The PDK used here is IHP SG13G2 with a modified .lib file: the timing, capacitance and power values were changed, while the .lef, .gds and wire RC files are unchanged. All results below are for the modified .lib, and differ from what the original PDK gives.

==> config.mk <==
export PLATFORM = ihp-sg13g2
export DESIGN_NAME = ras_spec_stage
export DESIGN_NICKNAME = d
export VERILOG_FILES = /design/src/rtl/ras_pkg.sv /design/src/rtl/ras_bram.sv /design/src/rtl/ras_fifo_cnt.sv /design/src/rtl/ras_spec_stage.sv
export SDC_FILE = /design/constraint.sdc
export NUM_CORES = 1
export LEC_CHECK = 0
export ABC_AREA = 1
export CORE_AREA = 22 22 550 553
export DETAILED_ROUTE_END_ITERATION = 10
export DIE_AREA = 0 0 572 575
export DONT_BUFFER_PORTS = 1
export LIB_FILES = /design/modified/sg13g2_stdcell_typ_1p20V_25C.lib
export PLACE_DENSITY_LB_ADDON = 0.12
export SYNTH_ARGS = -nofsm -noshare
export SYNTH_HDL_FRONTEND = slang
export SYNTH_SLANG_ARGS = --single-unit
==> constraint.sdc <==
create_clock -name clk -period 3.8 [get_ports clk]
set_input_delay 1.14 -clock clk [delete_from_list [all_inputs] [get_ports clk]]
set_output_delay 1.14 -clock clk [all_outputs]
set_load 0.02 [all_outputs]
==> src/rtl/ras_pkg.sv <==
// Shared constants, action field layout and helpers for the speculative RAS pipeline.
package ras_pkg;

  localparam int unsigned DEF_DEPTH      = 16;
  localparam int unsigned DEF_FIFO_DEPTH = 16;
  localparam int unsigned DEF_WIDTH      = 32;
  localparam int unsigned DEF_ADDR_WIDTH = 10;

  // Packed action layout, MSB to LSB: {data, addr, pop, push}
  localparam int unsigned ACT_PUSH_BIT = 0;
  localparam int unsigned ACT_POP_BIT  = 1;
  localparam int unsigned ACT_ADDR_LSB = 2;

  typedef enum logic [1:0] {
    ACT_NOP      = 2'b00,
    ACT_PUSH     = 2'b01,
    ACT_POP      = 2'b10,
    ACT_POP_PUSH = 2'b11
  } act_kind_e;

  function automatic int unsigned act_width(input int unsigned data_w,
                                            input int unsigned addr_w);
    return data_w + addr_w + 2;
  endfunction

  function automatic int unsigned act_data_lsb(input int unsigned addr_w);
    return addr_w + ACT_ADDR_LSB;
  endfunction

  function automatic logic kind_has_push(input act_kind_e kind);
    return (kind == ACT_PUSH) || (kind == ACT_POP_PUSH);
  endfunction

  function automatic logic kind_has_pop(input act_kind_e kind);
    return (kind == ACT_POP) || (kind == ACT_POP_PUSH);
  endfunction

endpackage

==> src/rtl/ras_bram.sv <==
// Simple dual-port RAM, one write and one registered read port, write-first on collision.
module ras_bram #(
  parameter int unsigned DEPTH = 16,
  parameter int unsigned WIDTH = 32
) (
  input  logic                     clk_i,
  input  logic                     we_i,
  input  logic [$clog2(DEPTH)-1:0] waddr_i,
  input  logic [WIDTH-1:0]         wdata_i,
  input  logic [$clog2(DEPTH)-1:0] raddr_i,
  output logic [WIDTH-1:0]         rdata_o
);

  logic [WIDTH-1:0] mem_q [DEPTH];
  logic [WIDTH-1:0] rdata_q;

  // Contents are deliberately never reset so they survive squash and reset.
  always_ff @(posedge clk_i) begin
    if (we_i) begin
      mem_q[waddr_i] <= wdata_i;
    end
    if (we_i && (waddr_i == raddr_i)) begin
      rdata_q <= wdata_i;
    end else begin
      rdata_q <= mem_q[raddr_i];
    end
  end

  assign rdata_o = rdata_q;

endmodule

==> src/rtl/ras_fifo_cnt.sv <==
// Show-ahead FIFO with occupancy count and synchronous clear; empty head reads as zero.
module ras_fifo_cnt #(
  parameter int unsigned DEPTH = 16,
  parameter int unsigned W     = 44
) (
  input  logic                       clk_i,
  input  logic                       reset_i,
  input  logic                       clear_i,
  input  logic                       wr_en_i,
  input  logic [W-1:0]               wr_data_i,
  input  logic                       rd_en_i,
  output logic [W-1:0]               rd_data_o,
  output logic                       full_o,
  output logic                       empty_o,
  output logic [$clog2(DEPTH+1)-1:0] count_o
);

  localparam int unsigned PW = $clog2(DEPTH);
  localparam int unsigned CW = $clog2(DEPTH + 1);

  logic [W-1:0]  mem_q [DEPTH];
  logic [PW-1:0] wr_ptr_q, wr_ptr_d;
  logic [PW-1:0] rd_ptr_q, rd_ptr_d;
  logic [CW-1:0] count_q, count_d;
  logic          do_wr, do_rd, clr;

  assign clr   = reset_i | clear_i;
  assign do_wr = wr_en_i & ~full_o & ~clr;
  assign do_rd = rd_en_i & ~empty_o & ~clr;

  always_comb begin
    wr_ptr_d = wr_ptr_q;
    rd_ptr_d = rd_ptr_q;
    count_d  = count_q;
    if (clr) begin
      wr_ptr_d = '0;
      rd_ptr_d = '0;
      count_d  = '0;
    end else begin
      if (do_wr) begin
        wr_ptr_d = wr_ptr_q + PW'(1);
      end
      if (do_rd) begin
        rd_ptr_d = rd_ptr_q + PW'(1);
      end
      count_d = count_q + CW'(do_wr) - CW'(do_rd);
    end
  end

  always_ff @(posedge clk_i) begin
    wr_ptr_q <= wr_ptr_d;
    rd_ptr_q <= rd_ptr_d;
    count_q  <= count_d;
  end

  always_ff @(posedge clk_i) begin
    if (do_wr) begin
      mem_q[wr_ptr_q] <= wr_data_i;
    end
  end

  assign full_o    = (count_q == CW'(DEPTH));
  assign empty_o   = (count_q == '0);
  assign count_o   = count_q;
  assign rd_data_o = empty_o ? '0 : mem_q[rd_ptr_q];

endmodule

==> src/rtl/ras_spec_stage.sv <==
// Speculative RAS successor stage: pending-action queue, scratchpad, visible/masked push counters.
module ras_spec_stage
  import ras_pkg::*;
#(
  parameter int unsigned DEPTH      = DEF_DEPTH,
  parameter int unsigned FIFO_DEPTH = DEF_FIFO_DEPTH,
  parameter int unsigned WIDTH      = DEF_WIDTH,
  parameter int unsigned ADDR_WIDTH = DEF_ADDR_WIDTH
) (
  input  logic                               clk,
  input  logic                               reset,
  input  logic                               trigger,
  input  logic                               pop_i,
  input  logic                               push_i,
  input  logic [WIDTH-1:0]                   data_i,
  input  logic [ADDR_WIDTH-1:0]              addr_i,
  output logic                               ready,
  input  logic                               commit,
  input  logic                               flush,
  output logic                               valid_o,
  output logic                               pop_o,
  output logic                               push_o,
  output logic [WIDTH-1:0]                   data_o,
  output logic [ADDR_WIDTH-1:0]              addr_o,
  input  logic [ADDR_WIDTH-1:0]              addr,
  output logic [WIDTH-1:0]                   dout,
  output logic [ADDR_WIDTH-1:0]              base_addr,
  output logic                               valid,
  output logic [$clog2(FIFO_DEPTH+1)-1:0]    occupancy
);

  localparam int unsigned ADDR = $clog2(DEPTH);
  localparam int unsigned CW   = $clog2(FIFO_DEPTH + 1);
  localparam int unsigned AW   = act_width(WIDTH, ADDR_WIDTH);
  localparam int unsigned DLSB = act_data_lsb(ADDR_WIDTH);

  logic                  clr, acc, cm;
  act_kind_e             in_kind;
  logic                  push_acc, pop_vis, cm_push;
  logic [AW-1:0]         act_wr, act_head;
  logic                  fifo_full, fifo_empty;
  logic [CW-1:0]         fifo_cnt;
  logic [CW-1:0]         v_q, v_d;
  logic [CW-1:0]         m_q, m_d;
  logic [ADDR_WIDTH-1:0] base_q, base_d;

  // Ready comes from the registered count, so a commit this cycle cannot free a slot early.
  assign clr     = reset | flush;
  assign ready   = ~fifo_full;
  assign acc     = trigger & ready & ~clr;
  assign cm      = commit & valid_o & ~clr;
  assign in_kind = act_kind_e'({pop_i, push_i});
  assign act_wr  = {data_i, addr_i, pop_i, push_i};

  ras_fifo_cnt #(
    .DEPTH (FIFO_DEPTH),
    .W     (AW)
  ) u_fifo (
    .clk_i     (clk),
    .reset_i   (reset),
    .clear_i   (flush),
    .wr_en_i   (acc),
    .wr_data_i (act_wr),
    .rd_en_i   (cm),
    .rd_data_o (act_head),
    .full_o    (fifo_full),
    .empty_o   (fifo_empty),
    .count_o   (fifo_cnt)
  );

  assign valid_o   = ~fifo_empty;
  assign occupancy = fifo_cnt;
  assign push_o    = act_head[ACT_PUSH_BIT];
  assign pop_o     = act_head[ACT_POP_BIT];
  assign addr_o    = act_head[DLSB-1:ACT_ADDR_LSB];
  assign data_o    = act_head[AW-1:DLSB];

  ras_bram #(
    .DEPTH (DEPTH),
    .WIDTH (WIDTH)
  ) u_scratch (
    .clk_i   (clk),
    .we_i    (push_acc),
    .waddr_i (addr_i[ADDR-1:0]),
    .wdata_i (data_i),
    .raddr_i (addr[ADDR-1:0]),
    .rdata_o (dout)
  );

  // A pop only masks a push when one is visible; the pop of a pop+push sees the old V.
  always_comb begin
    push_acc = acc & kind_has_push(in_kind);
    pop_vis  = acc & kind_has_pop(in_kind) & (v_q != '0);
    cm_push  = cm & push_o;
    v_d      = v_q;
    m_d      = m_q;
    if (clr) begin
      v_d = '0;
      m_d = '0;
    end else begin
      v_d = v_q + CW'(push_acc) - CW'(pop_vis) - CW'(cm_push & (m_q == '0));
      m_d = m_q + CW'(pop_vis) - CW'(cm_push & (m_q != '0));
    end
  end

  always_comb begin
    base_d = base_q;
    if (clr) begin
      base_d = addr;
    end else if (acc) begin
      base_d = addr_i;
    end
  end

  always_ff @(posedge clk) begin
    v_q    <= v_d;
    m_q    <= m_d;
    base_q <= base_d;
  end

  assign valid     = (v_q != '0);
  assign base_addr = base_q;

endmodule

==> ihp-sg13g2_excerpts/config.mk <==
# Some lines of ihp-sg13g2/config.mk
# The design's config.mk overrides what is set with ?=.
export DONT_USE_CELLS += \
sg13g2_lgcp_1 \
sg13g2_sighold \
sg13g2_slgcp_1 \
sg13g2_dfrbp_2
export CORE_MARGIN ?= 17.5
export PLACE_DENSITY ?= 0.65
export MIN_ROUTING_LAYER    ?= Metal2
export MAX_ROUTING_LAYER    ?= Metal5
==> ihp-sg13g2_excerpts/tech.lef <==
# Some lines of ihp-sg13g2/lef/sg13g2_tech.lef
LAYER Metal2
  TYPE ROUTING ;
  DIRECTION VERTICAL ;
  PITCH 0.48 ;
  WIDTH 0.20 ;
END Metal2
LAYER Metal3
  TYPE ROUTING ;
  DIRECTION HORIZONTAL ;
  PITCH 0.42 ;
  WIDTH 0.20 ;
END Metal3
LAYER Metal4
  TYPE ROUTING ;
  DIRECTION VERTICAL ;
  PITCH 0.48 ;
  WIDTH 0.20 ;
END Metal4
LAYER Metal5
  TYPE ROUTING ;
  DIRECTION HORIZONTAL ;
  PITCH 0.42 ;
  WIDTH 0.20 ;
END Metal5
# Some lines of ihp-sg13g2/lef/sg13g2_stdcell.lef
SITE CoreSite
  CLASS CORE ;
  SIZE 0.48 BY 3.78 ;
END CoreSite
==> ihp-sg13g2_excerpts/setRC.tcl <==
# Some lines of ihp-sg13g2/setRC.tcl
# Resistance in kohm and capacitance in pF, per um of wire. Final timing uses extracted values instead.
set_layer_rc -layer Metal2 -resistance 2.53519E-03 -capacitance 1.69121E-04
set_layer_rc -layer Metal3 -resistance 1.54329E-03 -capacitance 1.82832E-04
set_layer_rc -layer Metal4 -resistance 6.31424E-04 -capacitance 1.66454E-04
set_layer_rc -layer Metal5 -resistance 6.84051E-04 -capacitance 8.57431E-05
set_wire_rc -signal -resistance 2.07259E-03 -capacitance 1.73072E-04
set_wire_rc -clock -resistance 2.48603E-03 -capacitance 1.44812E-04
==> ihp-sg13g2_excerpts/modified/cells.lib <==
/* Modified .lib (not the original IHP SG13G2 values) */
/* An excerpt, not the whole library; the values are the modified ones that the flow read. It holds,
   for a selection of cell families, the type with the most instances after synthesis of the first
   run. It also covers part of the worst setup path after synthesis of the first run. Some of that
   path's arcs have their delay table, with only the index points near the path's slews and loads.
   Where several tables fit an arc's edges, the slowest sets its delay; tables that set no delay on
   this path are left out. The other tables are samples, cut to their first index points. Everything
   else is left out. */
/* /design/modified/sg13g2_stdcell_typ_1p20V_25C.lib (modified) */
library (sg13g2_stdcell_typ_1p20V_25C) {
  delay_model : table_lookup;
  capacitive_load_unit (1,pf);
  leakage_power_unit : "1pW";
  time_unit : "1ns";
  voltage_unit : "1V";
  nom_voltage : 1.2;
  power_lut_template (POWER_7x7ds1) {
    variable_1 : input_transition_time;
    variable_2 : total_output_net_capacitance;
  }
  lu_table_template (TIMING_DELAY_7x7ds1) {
    variable_1 : input_net_transition;
    variable_2 : total_output_net_capacitance;
  }
  power_lut_template (passive_POWER_7x1ds1) {
    variable_1 : input_transition_time;
  }
  cell (sg13g2_a21oi_1) {
    area : 9.072;
    cell_leakage_power : 120.201;
    pin (Y) {
      direction : "output";
      function : "!((A1*A2)+B1)";
      internal_power () {
        related_pin : "B1";
        rise_power (POWER_7x7ds1) {
          index_1 ("0.0186, 0.0966, 0.174");
          index_2 ("0.001, 0.0234");
          values ( \
            "0.00218273, 0.00261823", \
            "0.00212488, 0.00237601", \
            "0.00227476, 0.0023015" \
          );
        }
      }
    }
    pin (A1) {
      direction : "input";
      capacitance : 0.00210974;
    }
    pin (A2) {
      direction : "input";
      capacitance : 0.00213464;
    }
    pin (B1) {
      direction : "input";
      capacitance : 0.0020148;
    }
  }
  cell (sg13g2_a221oi_1) {
    area : 14.5152;
    pin (Y) {
      direction : "output";
      function : "!((A1*A2)+(B1*B2)+C1)";
      timing () {
        related_pin : "B1";
        timing_sense : negative_unate;
        timing_type : combinational;
        when : "(A1 * !A2 * B2 * !C1)";
        cell_rise (TIMING_DELAY_7x7ds1) {
          index_1 ("0.0186, 0.0966, 0.174");
          index_2 ("0.001, 0.0234");
          values ( \
            "0.123112, 0.382139", \
            "0.157515, 0.420476", \
            "0.182646, 0.453973" \
          );
        }
      }
    }
    pin (A1) {
      direction : "input";
      capacitance : 0.00207658;
    }
    pin (A2) {
      direction : "input";
      capacitance : 0.00210173;
    }
    pin (B1) {
      direction : "input";
      capacitance : 0.00204717;
    }
    pin (B2) {
      direction : "input";
      capacitance : 0.00211441;
    }
    pin (C1) {
      direction : "input";
      capacitance : 0.00199913;
    }
  }
  cell (sg13g2_and2_1) {
    area : 9.072;
    cell_leakage_power : 111.464;
    pin (X) {
      direction : "output";
      function : "(A*B)";
      timing () {
        related_pin : "A";
        timing_sense : positive_unate;
        timing_type : combinational;
        cell_rise (TIMING_DELAY_7x7ds1) {
          index_1 ("0.0186, 0.0966, 0.174");
          index_2 ("0.001, 0.0234");
          values ( \
            "0.0696124, 0.141836", \
            "0.103412, 0.176657", \
            "0.125592, 0.199705" \
          );
        }
      }
    }
    pin (A) {
      direction : "input";
      capacitance : 0.00185607;
    }
    pin (B) {
      direction : "input";
      capacitance : 0.00185137;
    }
  }
  cell (sg13g2_buf_1) {
    area : 7.2576;
    cell_leakage_power : 137.896;
    pin (X) {
      direction : "output";
      function : "A";
    }
    pin (A) {
      direction : "input";
      capacitance : 0.00217285;
    }
  }
  cell (sg13g2_buf_2) {
    area : 9.072;
    pin (X) {
      direction : "output";
      function : "A";
      timing () {
        related_pin : "A";
        timing_sense : positive_unate;
        timing_type : combinational;
        cell_rise (TIMING_DELAY_7x7ds1) {
          index_1 ("0.0186, 0.0966");
          index_2 ("0.001, 0.0468, 0.078");
          values ( \
            "0.0700854, 0.157753, 0.212459", \
            "0.116886, 0.205904, 0.26055" \
          );
        }
      }
    }
    pin (A) {
      direction : "input";
      capacitance : 0.00251449;
    }
  }
  cell (sg13g2_buf_4) {
    area : 14.5152;
    pin (X) {
      direction : "output";
      function : "A";
      timing () {
        related_pin : "A";
        timing_sense : positive_unate;
        timing_type : combinational;
        cell_rise (TIMING_DELAY_7x7ds1) {
          index_1 ("0.0186, 0.0966, 0.174");
          index_2 ("0.001, 0.0936");
          values ( \
            "0.0885784, 0.18309", \
            "0.140703, 0.236693", \
            "0.177586, 0.276668" \
          );
        }
      }
    }
    pin (A) {
      direction : "input";
      capacitance : 0.00355406;
    }
  }
  cell (sg13g2_dfrbpq_1) {
    area : 48.9888;
    cell_leakage_power : 515.621;
    pin (Q) {
      direction : "output";
      function : "IQ";
      timing () {
        related_pin : "CLK";
        timing_sense : non_unate;
        timing_type : rising_edge;
        cell_fall (TIMING_DELAY_7x7ds1) {
          index_1 ("0.0186, 0.0966");
          index_2 ("0.001, 0.0234");
          values ( \
            "0.137314, 0.186115", \
            "0.170786, 0.219699" \
          );
        }
      }
    }
    pin (CLK) {
      direction : "input";
      capacitance : 0.0025758;
      internal_power () {
        rise_power (passive_POWER_7x1ds1) {
          index_1 ("0.0186, 0.0966");
          values ( \
            "0.00994212, 0.00959445" \
          );
        }
      }
    }
    pin (D) {
      direction : "input";
      capacitance : 0.00132025;
    }
    pin (RESET_B) {
      direction : "input";
      capacitance : 0.00473059;
    }
    ff (IQ,IQN) {
      clear : "RESET_B'";
      clocked_on : "CLK";
      next_state : "D";
    }
  }
  cell (sg13g2_inv_1) {
    area : 5.4432;
    cell_leakage_power : 59.223;
    pin (Y) {
      direction : "output";
      function : "!(A)";
    }
    pin (A) {
      direction : "input";
      capacitance : 0.0025807;
    }
  }
  cell (sg13g2_inv_2) {
    area : 7.2576;
    pin (Y) {
      direction : "output";
      function : "!(A)";
      timing () {
        related_pin : "A";
        timing_sense : negative_unate;
        timing_type : combinational;
        cell_rise (TIMING_DELAY_7x7ds1) {
          index_1 ("0.0186, 0.0966, 0.174");
          index_2 ("0.001, 0.0468");
          values ( \
            "0.0218158, 0.102849", \
            "0.0410695, 0.154594", \
            "0.0504183, 0.195328" \
          );
        }
      }
    }
    pin (A) {
      direction : "input";
      capacitance : 0.00510739;
    }
  }
  cell (sg13g2_mux2_1) {
    area : 18.144;
    cell_leakage_power : 298.07;
    pin (X) {
      direction : "output";
      function : "(!S*A0)+(S*A1)";
      timing () {
        related_pin : "A0";
        timing_sense : positive_unate;
        timing_type : combinational;
        cell_rise (TIMING_DELAY_7x7ds1) {
          index_1 ("0.0186, 0.0966");
          index_2 ("0.001, 0.0234, 0.039");
          values ( \
            "0.120532, 0.228273, 0.295996", \
            "0.174713, 0.282962, 0.350832" \
          );
        }
      }
    }
    pin (A0) {
      direction : "input";
      capacitance : 0.00225225;
    }
    pin (A1) {
      direction : "input";
      capacitance : 0.00233653;
    }
    pin (S) {
      direction : "input";
      capacitance : 0.00409075;
    }
  }
  cell (sg13g2_nand2_1) {
    area : 7.2576;
    cell_leakage_power : 96.6823;
    pin (Y) {
      direction : "output";
      function : "!(A*B)";
      timing () {
        related_pin : "A";
        timing_sense : negative_unate;
        timing_type : combinational;
        cell_fall (TIMING_DELAY_7x7ds1) {
          index_1 ("0.0186, 0.0966, 0.174");
          index_2 ("0.001, 0.0234");
          values ( \
            "0.0358777, 0.147729", \
            "0.0629881, 0.197063", \
            "0.0782695, 0.239426" \
          );
        }
      }
    }
    pin (A) {
      direction : "input";
      capacitance : 0.00285707;
    }
    pin (B) {
      direction : "input";
      capacitance : 0.00294834;
    }
  }
  cell (sg13g2_nor2_1) {
    area : 7.2576;
    cell_leakage_power : 121.068;
    pin (Y) {
      direction : "output";
      function : "!(A+B)";
      internal_power () {
        related_pin : "B";
        rise_power (POWER_7x7ds1) {
          index_1 ("0.0186, 0.0966, 0.174");
          index_2 ("0.001, 0.0234, 0.039");
          values ( \
            "0.00173909, 0.00206437, 0.00206633", \
            "0.00167415, 0.00186717, 0.00189482", \
            "0.00179412, 0.00184995, 0.00186477" \
          );
        }
      }
    }
    pin (A) {
      direction : "input";
      capacitance : 0.0022501;
    }
    pin (B) {
      direction : "input";
      capacitance : 0.0021601;
    }
  }
  cell (sg13g2_nor3_1) {
    area : 9.072;
    pin (Y) {
      direction : "output";
      function : "!(A+B+C)";
      timing () {
        related_pin : "C";
        timing_sense : negative_unate;
        timing_type : combinational;
        cell_rise (TIMING_DELAY_7x7ds1) {
          index_1 ("0.0186, 0.0966");
          index_2 ("0.001, 0.0234, 0.039");
          values ( \
            "0.0538706, 0.250785, 0.384667", \
            "0.0783294, 0.279614, 0.414021" \
          );
        }
      }
    }
    pin (A) {
      direction : "input";
      capacitance : 0.00222813;
    }
    pin (B) {
      direction : "input";
      capacitance : 0.00223647;
    }
    pin (C) {
      direction : "input";
      capacitance : 0.00214508;
    }
  }
  cell (sg13g2_o21ai_1) {
    area : 9.072;
    cell_leakage_power : 177.296;
    pin (Y) {
      direction : "output";
      function : "!((A1+A2)*B1)";
      timing () {
        related_pin : "A1";
        timing_sense : negative_unate;
        timing_type : combinational;
        cell_rise (TIMING_DELAY_7x7ds1) {
          index_1 ("0.0186, 0.0966");
          index_2 ("0.001, 0.0234, 0.039");
          values ( \
            "0.0895676, 0.29966, 0.443519", \
            "0.127767, 0.343083, 0.48732" \
          );
        }
      }
    }
    pin (A1) {
      direction : "input";
      capacitance : 0.00323669;
    }
    pin (A2) {
      direction : "input";
      capacitance : 0.00320698;
    }
    pin (B1) {
      direction : "input";
      capacitance : 0.00308124;
    }
  }
  cell (sg13g2_tiehi) {
    area : 7.2576;
    cell_leakage_power : 60.3887;
    pin (L_HI) {
      direction : "output";
      function : "1";
    }
  }
  cell (sg13g2_xnor2_1) {
    area : 14.5152;
    cell_leakage_power : 251.249;
    pin (Y) {
      direction : "output";
      function : "!(A^B)";
      timing () {
        related_pin : "A";
        timing_sense : non_unate;
        timing_type : combinational;
        cell_rise (TIMING_DELAY_7x7ds1) {
          index_1 ("0.0186, 0.0966, 0.174");
          index_2 ("0.001, 0.0234, 0.039");
          values ( \
            "0.083226, 0.285215, 0.422811", \
            "0.125365, 0.334432, 0.472585", \
            "0.151542, 0.376942, 0.516288" \
          );
        }
      }
    }
    pin (A) {
      direction : "input";
      capacitance : 0.00545314;
    }
    pin (B) {
      direction : "input";
      capacitance : 0.00493566;
    }
  }
}
(results with the modified .lib)
== The excerpt's cells in the synthesized netlist of the first run ==
{| class="wikitable"
|+ Instances and area
! library cell !! number !! area (sq um)
|-
| a21oi_1 || 1678 || 15222.8
|-
| nor2_1 || 1565 || 11358.1
|-
| dfrbpq_1 || 1257 || 61578.9
|-
| o21ai_1 || 456 || 4136.8
|-
| nand2_1 || 379 || 2750.6
|-
| inv_1 || 308 || 1676.5
|-
| buf_1 || 302 || 2191.8
|-
| nor3_1 || 194 || 1760.0
|-
| buf_2 || 186 || 1687.4
|-
| a221oi_1 || 80 || 1161.2
|-
| buf_4 || 57 || 827.4
|-
| mux2_1 || 19 || 344.7
|-
| xnor2_1 || 6 || 87.1
|-
| inv_2 || 5 || 36.3
|-
| and2_1 || 1 || 9.1
|-
| tiehi || 1 || 7.3
|-
| types not in the excerpt (18) || 390 || 5847.8
|-
| total || 6884 || 110683.8
|}

== Slew, load and delay along the worst setup path after synthesis of the first run ==
No wires, ideal clock.

* Path type: register to output
* Launch clock arrival: 0.0000 ns

{| class="wikitable"
|+ Arc by arc
! library cell !! timing arc !! edge in and out !! slew at the input (ns) !! load capacitance (pF) !! cell delay (ns)
|-
| dfrbpq_1 || CLK -> Q || rise -> fall || 0.0000 || 0.0025 || 0.1325
|-
| buf_2 || A -> X || fall -> fall || 0.0167 || 0.0131 || 0.0955
|-
| inv_2 || A -> Y || fall -> rise || 0.0415 || 0.0134 || 0.0520
|-
| buf_2 || A -> X || rise -> rise || 0.0468 || 0.0183 || 0.1204
|-
| buf_4 || A -> X || rise -> rise || 0.0619 || 0.0220 || 0.1392
|-
| buf_2 || A -> X || rise -> rise || 0.0508 || 0.0278 || 0.1410
|-
| buf_4 || A -> X || rise -> rise || 0.0848 || 0.0273 || 0.1600
|-
| nand2_1 || A -> Y || rise -> fall || 0.0579 || 0.0020 || 0.0553
|-
| a221oi_1 || B1 -> Y || fall -> rise || 0.0383 || 0.0022 || 0.1458
|-
| nor3_1 || C -> Y || rise -> fall || 0.1284 || 0.0021 || 0.0553
|-
| nor3_1 || C -> Y || fall -> rise || 0.0419 || 0.0200 || 0.2293
|}

* Arrival time: 1.3263 ns
* Required time: 2.6600 ns
* Path slack: 1.3337 ns

(results with the modified .lib)
==> summary.txt, run 1 <==
outcome: finished with violations
failing checks: max-fanout violations
FMAX: 0.284 GHz
H-tree levels: 5
Max Clock Skew: 0.0102 ns
Synth top area share: 0.556
busiest grt layer: Metal2
HPWL after detailed placement: 195,000 um
die area: 0.329 sq mm
Vias/cell: 5.76
CP delay by family, top: buffers and inverters
switch share: 0.176
postcts setup bufs: 0
root buf cell: buf_16
slowest cell delay on critical path: 0.26 ns
Worst-Margin Slew: 0.567 ns
max capacitance violation total: 0
WL per Instance: 28.9 um
Rel. slew slack: 0.774
Metal3 Use GR: 0.163
Post-Route Setup TNS: 0 ns
CP Capture Type: output pin
GP Congestion: 0.505
Max Fanout on Critical Path: 8
total of warnings raised by yosys: 1
Worst EP required: 2.66 ns
global-route wire length before repair: 378,000 um
Routed WL: 254,000 um
height of the die: 575 um
vias: 50,600
Power Internal: 26.3 mW
Die W: 572 um
sequential share of the synthesized area: 0.556
Num CTS Buffers: 207
commonest cells in the netlist: 1,678 x a21oi_1, 1,565 x nor2_1, 1,257 x dfrbpq_1
CTS tree: built
sequential share of power: 0.563
core box area: 0.279 sq mm
Tot Pwr: 32.0 mW
Buf+Inv Stages, Crit Path: 5
Worst Hold Class: flop to flop
grt Metal4 use: 0.00253
Mapped Area: 0.111 sq mm
worst skew pair latency: 0.55 ns
Final setup viols: 0
WHS Path Cells: 2
RSZ-0062 raised after global routing: true
crit-path cells: buf_2, buf_2, buf_2, buf_1, a21oi_1, o21ai_1, a21oi_1, nor3_1, nor2_1, nor2_1, buf_8
fraction of layout cells with a size suffix above 1: 0.0741
leakage: 10,400 nW
DRT Pass-1 Iters: 7
initial core utilization: 0.396
Critical-path top delay cell: dfrbpq_2
Final Slew Violations: 0
largest net degree at the start of global routing: 17
Port Buffer Count: 0
fin util: 0.473
Inst Count DP: 8,575
Nets: 8,843
Worst path depth: 11
Sink Count: 1,257
tap cell count: 0
leading area contributor after synthesis: dfrbpq_1
vias in the first global route: 51,400
Overflow after GRT: 0
final hold violations: 0
DRC violations left: 0
period utilization: 0.926
Top cell by count, worst path: buf_2
GR Layer Usage Metal2: 0.234
clock share of power: 0.374
most frequent cell after synthesis: a21oi_1
Filler cells: 16,600
Peak supply drop: 3.73 mV
worst reg2reg path depth: 12
1st-iter DRT viols: 2,244
max-fanout violation count: 1
fin cells: 8,789
NetSw: 5.64 mW
dominant cells by area after synthesis: dfrbpq_1 56%, a21oi_1 14%, nor2_1 10%, o21ai_1 3.7%, buf_8 2.6%
Crit Path Class: flop to output pin
cts hold-fix bufs: 0
# IOs: 153
area growth from synthesis to layout: 19.4%
Tmin final: 3.52 ns
Unique masters post-synth: 34
startpoint types: flop
ANT nets after route: 0
synthesized area per cell: 16.1 sq um
Clock Tree Buf Depth: 4
CP arrival: 2.38 ns
gr usage total: 0.0983
Worst-path clk slew: 0.03 ns
Placement Rows: 140
ys flop type: dfrbpq_1
flops & latches, synth: 1,257
synthesized instance count: 6,884
PD cells: 242 mW/mm^2
combinational power share: 0.063
antenna violations before repair: 7
metrics by stage:
step,hold WS [ns],area (sq um),setup WS [ns]
floorplan,0.251,120000,1.33
global route,0.284,132000,-0.0856
finish,0.272,132000,0.279
global placement,0.263,122000,0.350
CTS,0.275,132000,-0.0936
detailed placement,0.265,122000,0.244
per-layer routing:
| layer | wire, um | vias up |
|---|---|---|
| Metal4 | 5800 | 6 |
| Metal5 | 28 | - |
| Metal1 | - | 26500 |
| Metal2 | 132000 | 23400 |
| Metal3 | 115000 | 726 |
kinds of logic after synthesis:
| logic type | synth area share |
|---|---|
| compound gates | 0.186 |
| flops | 0.556 |
| buf+inv | 0.0859 |
| simple gates | 0.168 |
| other cells | 0.0000656 |
| mux | 0.00311 |
| xor+xnor | 0.00105 |
final timing paths:
| kind | start | endpoint | slack [ns] |
|---|---|---|---|
| max | flop | pop_o | 0.28 |
| min | u_fifo.mem_q[2][41] | u_fifo.mem_q[2][41] | 0.27 |
| max reg2reg | u_fifo.count_o[1] | u_scratch.mem_q[4][18] | 1.11 |
| min reg2reg | u_fifo.mem_q[2][41] | u_fifo.mem_q[2][41] | 0.27 |
placed cells by master, fill, tap and decap left out:
master     count
o21ai_1      456
a21oi_2        7
nor4_1         2
mux2_1        19
nand3_1      119
nand2_1      378
buf_4         47
inv_2          5
nand2b_2       1
nor2_2        26
inv_4          6
dfrbpq_2       6
nand2_2        7
nand3b_1       2
xor2_1         2
a22oi_1        1
xnor2_1        6
nor2b_2        2
inv_8          4
and2_1         1
tiehi       1257
a21oi_1     1673
nand2b_1      26
dfrbpq_1    1251
nor4_2         2
buf_2        187
nor3_2        41
inv_1        305
nor3_1       192
buf_8         98
nor2b_1       34
buf_16       212
nor2_1      1560
antennanp      3
buf_1        771
a221oi_1      80
final cells by class:
cell class / count / area, sq um / share of cell area
antenna: 3 / 16.3 / 0.000124
tie: 1257 / 9120 / 0.0691
multi-input combinational: 4637 / 39600 / 0.300
timing repair buffer: 1105 / 10400 / 0.0785
sequential: 1257 / 61600 / 0.466
inverter: 319 / 1830 / 0.0138
clock buffer: 210 / 9530 / 0.0721
clock inverter: 1 / 5.44 / 0.0000412
worst reg2reg max path: stages (launching register included):
cell and delay [ns]:
dfrbpq_1 0.32, inv_8 0.06, nand2_2 0.07, nor3_2 0.05, nor3_2 0.13, inv_4 0.07
nor2_1 0.29, nand2_1 0.45, nor3_2 0.48, buf_2 0.32, buf_1 0.21, nor2_1 0.05
a21oi_1 0.08
state kept, by name, indices dropped and copies added (netlist names), named ones only:
name and cells:
m_q 5, v_q 5, u_fifo.wr_ptr_q 4, base_addr 10
u_scratch.mem_q 512, u_fifo.mem_q 704, u_fifo.count_o 5, u_fifo.rd_ptr_q 4
what timing repair did:
item                                    in CTS  in global routing
pin swaps                                    3                  5
endpoints found under the setup margin      73                 62
endpoints found under the hold margin        0                  0
gates resized for setup                     33                 93
power groups by stage:
stage	clock [mW]	sequential, mW	combinational, mW
final	12.0	18.0	2.03
after floorplan	0	18.0	1.33
after CTS	12.1	18.0	2.04
after global routing	12.6	18.1	2.38
after global placement	0	18.1	1.99
after detailed placement	0	18.2	2.02
(Power assumes the default switching activity.)
==> run 2, diff against run 1 <==
PLACE_DENSITY_LB_ADDON = 0.25   (was 0.12)
(results with the modified .lib)
==> run 2 against run 1 <==
The run still ends with max-fanout violations unresolved. Non-clock buffer count decreased by 13. Wire length decreased by 1.7%. Register-to-register slack got worse by 0.03 ns. Count of clock-buffer cells in the layout unchanged. Fmax decreased by 1.7%. Flip-flop and latch count unchanged. Critical path depth decreased by 2. Clock skew increased by 0.0059 ns. Sequential share of layout area increased by 0.052 points. Cell area decreased by 0.12%. Global-route usage decreased by 0.19 points.
==> summary.txt, run 2 (same netlist as run 1, synthesis figures left out) <==
max capacitance violation total: 0
die area: 0.329 sq mm
routed wl Metal4: 7260 um
Inst Count DP: 8,559
vias in the first global route: 50,800
Worst Hold Class: flop to flop
PD cells: 242 mW/mm^2
area growth from synthesis to layout: 19.2%
final hold violations: 0
gr usage total: 0.0964
global-route wire length before repair: 373,000 um
1st-iter DRT viols: 2,243
tap cell count: 0
core box area: 0.279 sq mm
CTS tree: built
max-fanout violation count: 1
Rel. slew slack: 0.702
CP Capture Type: output pin
RSZ-0062 raised after global routing: true
height of the die: 575 um
commonest non-fill, non-tap cells in the layout: 1,670 x a21oi_1, 1,561 x nor2_1, 1,257 x tiehi
Routed WL: 249,000 um
final instance area: 0.132 sq mm
Nets: 8,830
Port Buffer Count: 0
Num CTS Buffers: 207
fin cells: 8,773
Max Fanout on Critical Path: 7
Metal3 wire length: 111,000 um
Final Slew Violations: 0
outcome: finished with violations
initial core utilization: 0.396
WL per Instance: 28.4 um
root buf cell: buf_16
Placement Rows: 140
worst skew pair latency: 0.56 ns
leakage: 10,500 nW
Clock Tree Buf Depth: 4
FMAX: 0.279 GHz
leading cell type in the layout, fill and taps excluded: a21oi_1
Die W: 572 um
Vias/cell: 5.84
DRC violations left: 0
worst reg2reg path depth: 11
Tmin final: 3.58 ns
WHS Path Cells: 2
ANT nets after route: 0
GP Congestion: 0.504
Worst EP required: 2.66 ns
CP arrival: 2.44 ns
Worst-path clk slew: 0.03 ns
antenna violations before repair: 3
largest net degree at the start of global routing: 17
H-tree levels: 5
period utilization: 0.943
Worst-Margin Slew: 0.748 ns
Max Clock Skew: 0.0161 ns
wire length on Metal2: 131,000 um
Overflow after GRT: 0
failing checks: max-fanout violations
Tot Pwr: 32.0 mW
fraction of layout cells with a size suffix above 1: 0.0757
DRT Pass-1 Iters: 5
Peak supply drop: 3.57 mV
ant diodes: 0
Largest Register: u_fifo.mem_q
Crit Path Class: flop to output pin
HPWL after detailed placement: 191,000 um
max reg flops: 704
vias: 51,200
Final setup viols: 0
# IOs: 153
dpl cell area: 0.122 sq mm
startpoint types: flop
Sink Count: 1,257
==> run 2: changes by cell type in the layout (fill, tap and decap cells not counted), sizes merged <==
| cell | previous run | this run |
|---|---|---|
| antennanp | 3 | 0 |
| buf | 1315 | 1302 |
==> run 2: stage by stage <==
| step | setup WS, ns | util | TNS (ns) | hold WS (ns) |
|---|---|---|---|---|
| after floorplan | 1.33 | - | 0 | 0.251 |
| after global placement | 0.341 | 0.437 | 0 | 0.263 |
| after detailed placement | 0.262 | 0.437 | 0 | 0.266 |
| after CTS | 0.00112 | 0.471 | 0 | 0.274 |
| after global routing | -0.0119 | 0.473 | -0.0284 | 0.285 |
| final | 0.217 | 0.473 | 0 | 0.272 |
==> run 2: layout make-up <==
cell class	instances	area, sq um
Timing Repair Buffer	1092	10200
Inverter	319	1800
Sequential cell	1257	61600
Clock buffer	210	9530
Tie cell	1257	9120
Fill cell	16300	147000
Clock inverter	1	5.44
Multi-Input combinational cell	4637	39700
==> run 2: worst paths after layout <==
kind	slack (ns)	end	from
max	0.22	dout[27]	flop
min	0.27	u_fifo.mem_q[9][11]	u_fifo.mem_q[9][11]
max reg2reg	1.08	u_fifo.mem_q[0][8]	u_fifo.count_o[1]
min reg2reg	0.27	u_fifo.mem_q[9][11]	u_fifo.mem_q[9][11]
==> run 2: routing by layer <==
metal   track usage  vias up  share of wire
Metal1            -    26400              -
Metal2        0.234    23900           0.52
Metal3        0.157      883           0.45
Metal4      0.00195       12          0.029
Metal5            0        -        0.00022
==> run 2: what timing repair did <==
item	4_1_cts	5_1_grt
gates resized for setup	42	110
hold buffers	0	0
setup buffers	0	3
endpoints found under the setup margin	52	67
pin swaps	0	7
==> run 2: critical path, cell delays in order (launching register included) <==
cell      delay, ns
dfrbpq_1       0.19
inv_2          0.13
buf_1          0.20
buf_1          0.22
a21oi_1        0.13
o21ai_1        0.08
o21ai_1        0.11
o21ai_1        0.31
o21ai_1        0.30
buf_2          0.22
==> run 2: power by group <==
part	total (mW)	switching, mW	internal (mW)
Clock	12.0	4.00	7.95
Sequential	18.0	0.398	17.6
Combinational	2.01	1.24	0.775
Total	32.0	5.63	26.3
==> run 3, diff against run 2 <==
ABC_AREA = unset   (was 1)
CORE_AREA = 22 22 538 541   (was 22 22 550 553)
DIE_AREA = 0 0 560 563   (was 0 0 572 575)
(results with the modified .lib)
==> run 3 against run 2 <==
The run still ends with max-fanout violations unresolved. Cell area fell by 6.5%. Synthesized cell count fell by 47%. Fmax fell by 0.66%. Critical path depth fell by 3. Critical endpoint is now dout[4]. Largest power group unchanged. Highest routed layer unchanged.
==> summary.txt, run 3 <==
outcome: finished with violations
failing checks: max-fanout violations
Critical-path top delay cell: mux4_1
Worst-Margin Slew: 0.741 ns
DRT Pass-1 Iters: 4
switch share: 0.155
Metal3 Use GR: 0.143
Max Clock Skew: 0.0137 ns
sequential share of power: 0.561
PD cells: 247 mW/mm^2
Power Internal: 25.8 mW
synthesized instance count: 3,623
GP Congestion: 0.475
Largest Register: u_fifo.mem_q
ANT nets after route: 0
GR Layer Usage Metal2: 0.184
synthesized area per cell: 29.2 sq um
slowest cell delay on critical path: 0.43 ns
H-tree levels: 5
Vias/cell: 6.11
max capacitance violation total: 0
Mapped Area: 0.106 sq mm
Post-Route Setup TNS: 0 ns
Worst Hold Class: flop to flop
FMAX: 0.277 GHz
DRC violations left: 0
ant diodes: 0
total of warnings raised by yosys: 1
commonest cells in the netlist: 1,257 x dfrbpq_1, 1,241 x mux2_1, 363 x mux4_1
Nets: 5,127
postcts setup bufs: 0
vias: 31,000
period utilization: 0.949
core box area: 0.267 sq mm
Worst-path clk slew: 0.03 ns
Max Fanout on Critical Path: 7
area growth from synthesis to layout: 16.7%
Num CTS Buffers: 207
max reg flops: 704
gr usage total: 0.0811
crit-path cells: buf_4, buf_2, buf_1, mux4_1, mux4_1, buf_4
Worst setup endpoint: dout[4]
sequential share of the synthesized area: 0.582
Clock Tree Buf Depth: 4
Placement Rows: 137
dpl cell area: 0.114 sq mm
Die W: 560 um
RSZ-0062 raised after global routing: true
Final setup viols: 0
worst skew pair latency: 0.55 ns
die area: 0.315 sq mm
Place WS: 0.430 ns
final instance area: 0.123 sq mm
CP arrival: 2.47 ns
height of the die: 563 um
global-route wire length before repair: 292,000 um
Crit Path Class: flop to output pin
clock share of power: 0.390
leading cell type in the layout, fill and taps excluded: tiehi
r2r setup slk: 1.18 ns
root buf cell: buf_16
# IOs: 153
grt Metal4 use: 0.000286
tap cell count: 0
Inst Count DP: 4,859
leading area contributor after synthesis: dfrbpq_1
Tmin final: 3.61 ns
worst reg2reg path depth: 8
antenna violations before repair: 2
dominant cells by area after synthesis: dfrbpq_1 58%, mux2_1 21%, mux4_1 13%, buf_1 1.8%, buf_4 1.3%
Unique masters post-synth: 38
largest net degree at the start of global routing: 33
fraction of layout cells with a size suffix above 1: 0.0819
commonest non-fill, non-tap cells in the layout: 1,257 x tiehi, 1,254 x dfrbpq_1, 1,241 x mux2_1
fin cells: 5,070
cts hold-fix bufs: 0
CTS tree: built
flops & latches, synth: 1,257
final hold violations: 0
Peak supply drop: 3.84 mV
leakage: 10,400 nW
Sink Count: 1,257
Synth top area share: 0.582
startpoint types: flop
setup slack after layout: 0.193 ns
busiest grt layer: Metal2
WL per Instance: 39.5 um
Routed WL: 200,000 um
Overflow after GRT: 0
Worst R2R End: u_fifo.mem_q[7][38]
Port Buffer Count: 0
Worst EP required: 2.66 ns
HPWL after detailed placement: 143,000 um
ys flop type: dfrbpq_1
most frequent cell after synthesis: dfrbpq_1
1st-iter DRT viols: 1,063
vias in the first global route: 35,000
Final Slew Violations: 0
max-fanout violation count: 1
combinational power share: 0.049
initial core utilization: 0.396
Rel. slew slack: 0.705
CP Capture Type: output pin
NetSw: 4.72 mW
FF-to-FF Start: u_fifo.count_o[2]
==> run 3: changes by cell type after synthesis, moves of 185 or more <==
cell     delta
mux2_1   +1222
inv_1     -302
a21oi_1  -1656
nor2_1   -1499
nor3_1    -185
nand2_1   -343
o21ai_1   -432
mux4_1    +363
==> run 3: cell families after synthesis <==
family / count (synthesis) / share of synthesized area
AND/OR/NAND/NOR: 217 / 0.0180
AO/OA/AOI/OAI: 66 / 0.00650
flip-flops: 1257 / 0.582
multiplexers: 1604 / 0.344
buffers and inverters: 458 / 0.0468
other: 1 / 0.0000686
XOR/XNOR: 20 / 0.00274
==> run 3: layer usage <==
metal	share of wire	routed length, um	up-vias
Metal3	0.48	96500	155
Metal5	0.00044	89	-
Metal4	0.0063	1260	12
Metal2	0.51	102000	14500
Metal1	-	-	16300
==> run 3: worst min path at each step <==
stage / start / to / depth (start not counted)
5_1_grt: u_fifo.mem_q[1][0] / u_fifo.mem_q[1][0] / 2
2_1_floorplan: u_fifo.mem_q[12][1] / u_fifo.mem_q[12][1] / 2
3_5_place_dp: u_fifo.mem_q[2][1] / u_fifo.mem_q[2][1] / 2
6_report: u_fifo.mem_q[2][1] / u_fifo.mem_q[2][1] / 2
3_3_place_gp: u_fifo.mem_q[2][1] / u_fifo.mem_q[2][1] / 2
4_1_cts: u_fifo.mem_q[2][1] / u_fifo.mem_q[2][1] / 2
==> run 3: through the flow <==
stage          hold slack, ns  utilization  total power, mW
2_1_floorplan           0.258            -             18.5
3_3_place_gp            0.269        0.426             18.8
3_5_place_dp            0.275        0.426             18.8
4_1_cts                 0.284        0.462             30.6
5_1_grt                 0.304        0.462             31.3
6_report                0.284        0.462             30.5
==> run 3: power by group through the flow <==
stage / sequential, mW / combinational (mW) / clock [mW]
2_1_floorplan: 17.2 / 1.32 / 0
3_3_place_gp: 17.3 / 1.48 / 0
3_5_place_dp: 17.3 / 1.49 / 0
4_1_cts: 17.1 / 1.50 / 12.0
5_1_grt: 17.2 / 1.63 / 12.5
6_report: 17.1 / 1.50 / 11.9
==> run 3: repair_timing <==
item,CTS,global route
gates resized for setup,33,16
pin swaps,0,1
hold endpoints to repair,0,0
endpoints found under the setup margin,40,51
==> run 3: area by class of cell <==
type / instances / area, sq um
inverters: 9 / 58.1
multi-input cells: 1907 / 39200
clock inverters: 1 / 5.44
fillers: 14300 / 144000
tie cells: 1257 / 9120
repair buffers: 429 / 3900
clock buffers: 210 / 9530
flip-flops and latches: 1257 / 61600
==> run 3: worst max-delay path, delay by kind of cell, from the launching register on <==
kind | cells | cell delay (ns)
flip-flops | 1 | 0.32
buffers and inverters | 4 | 0.88
multiplexers | 2 | 0.71
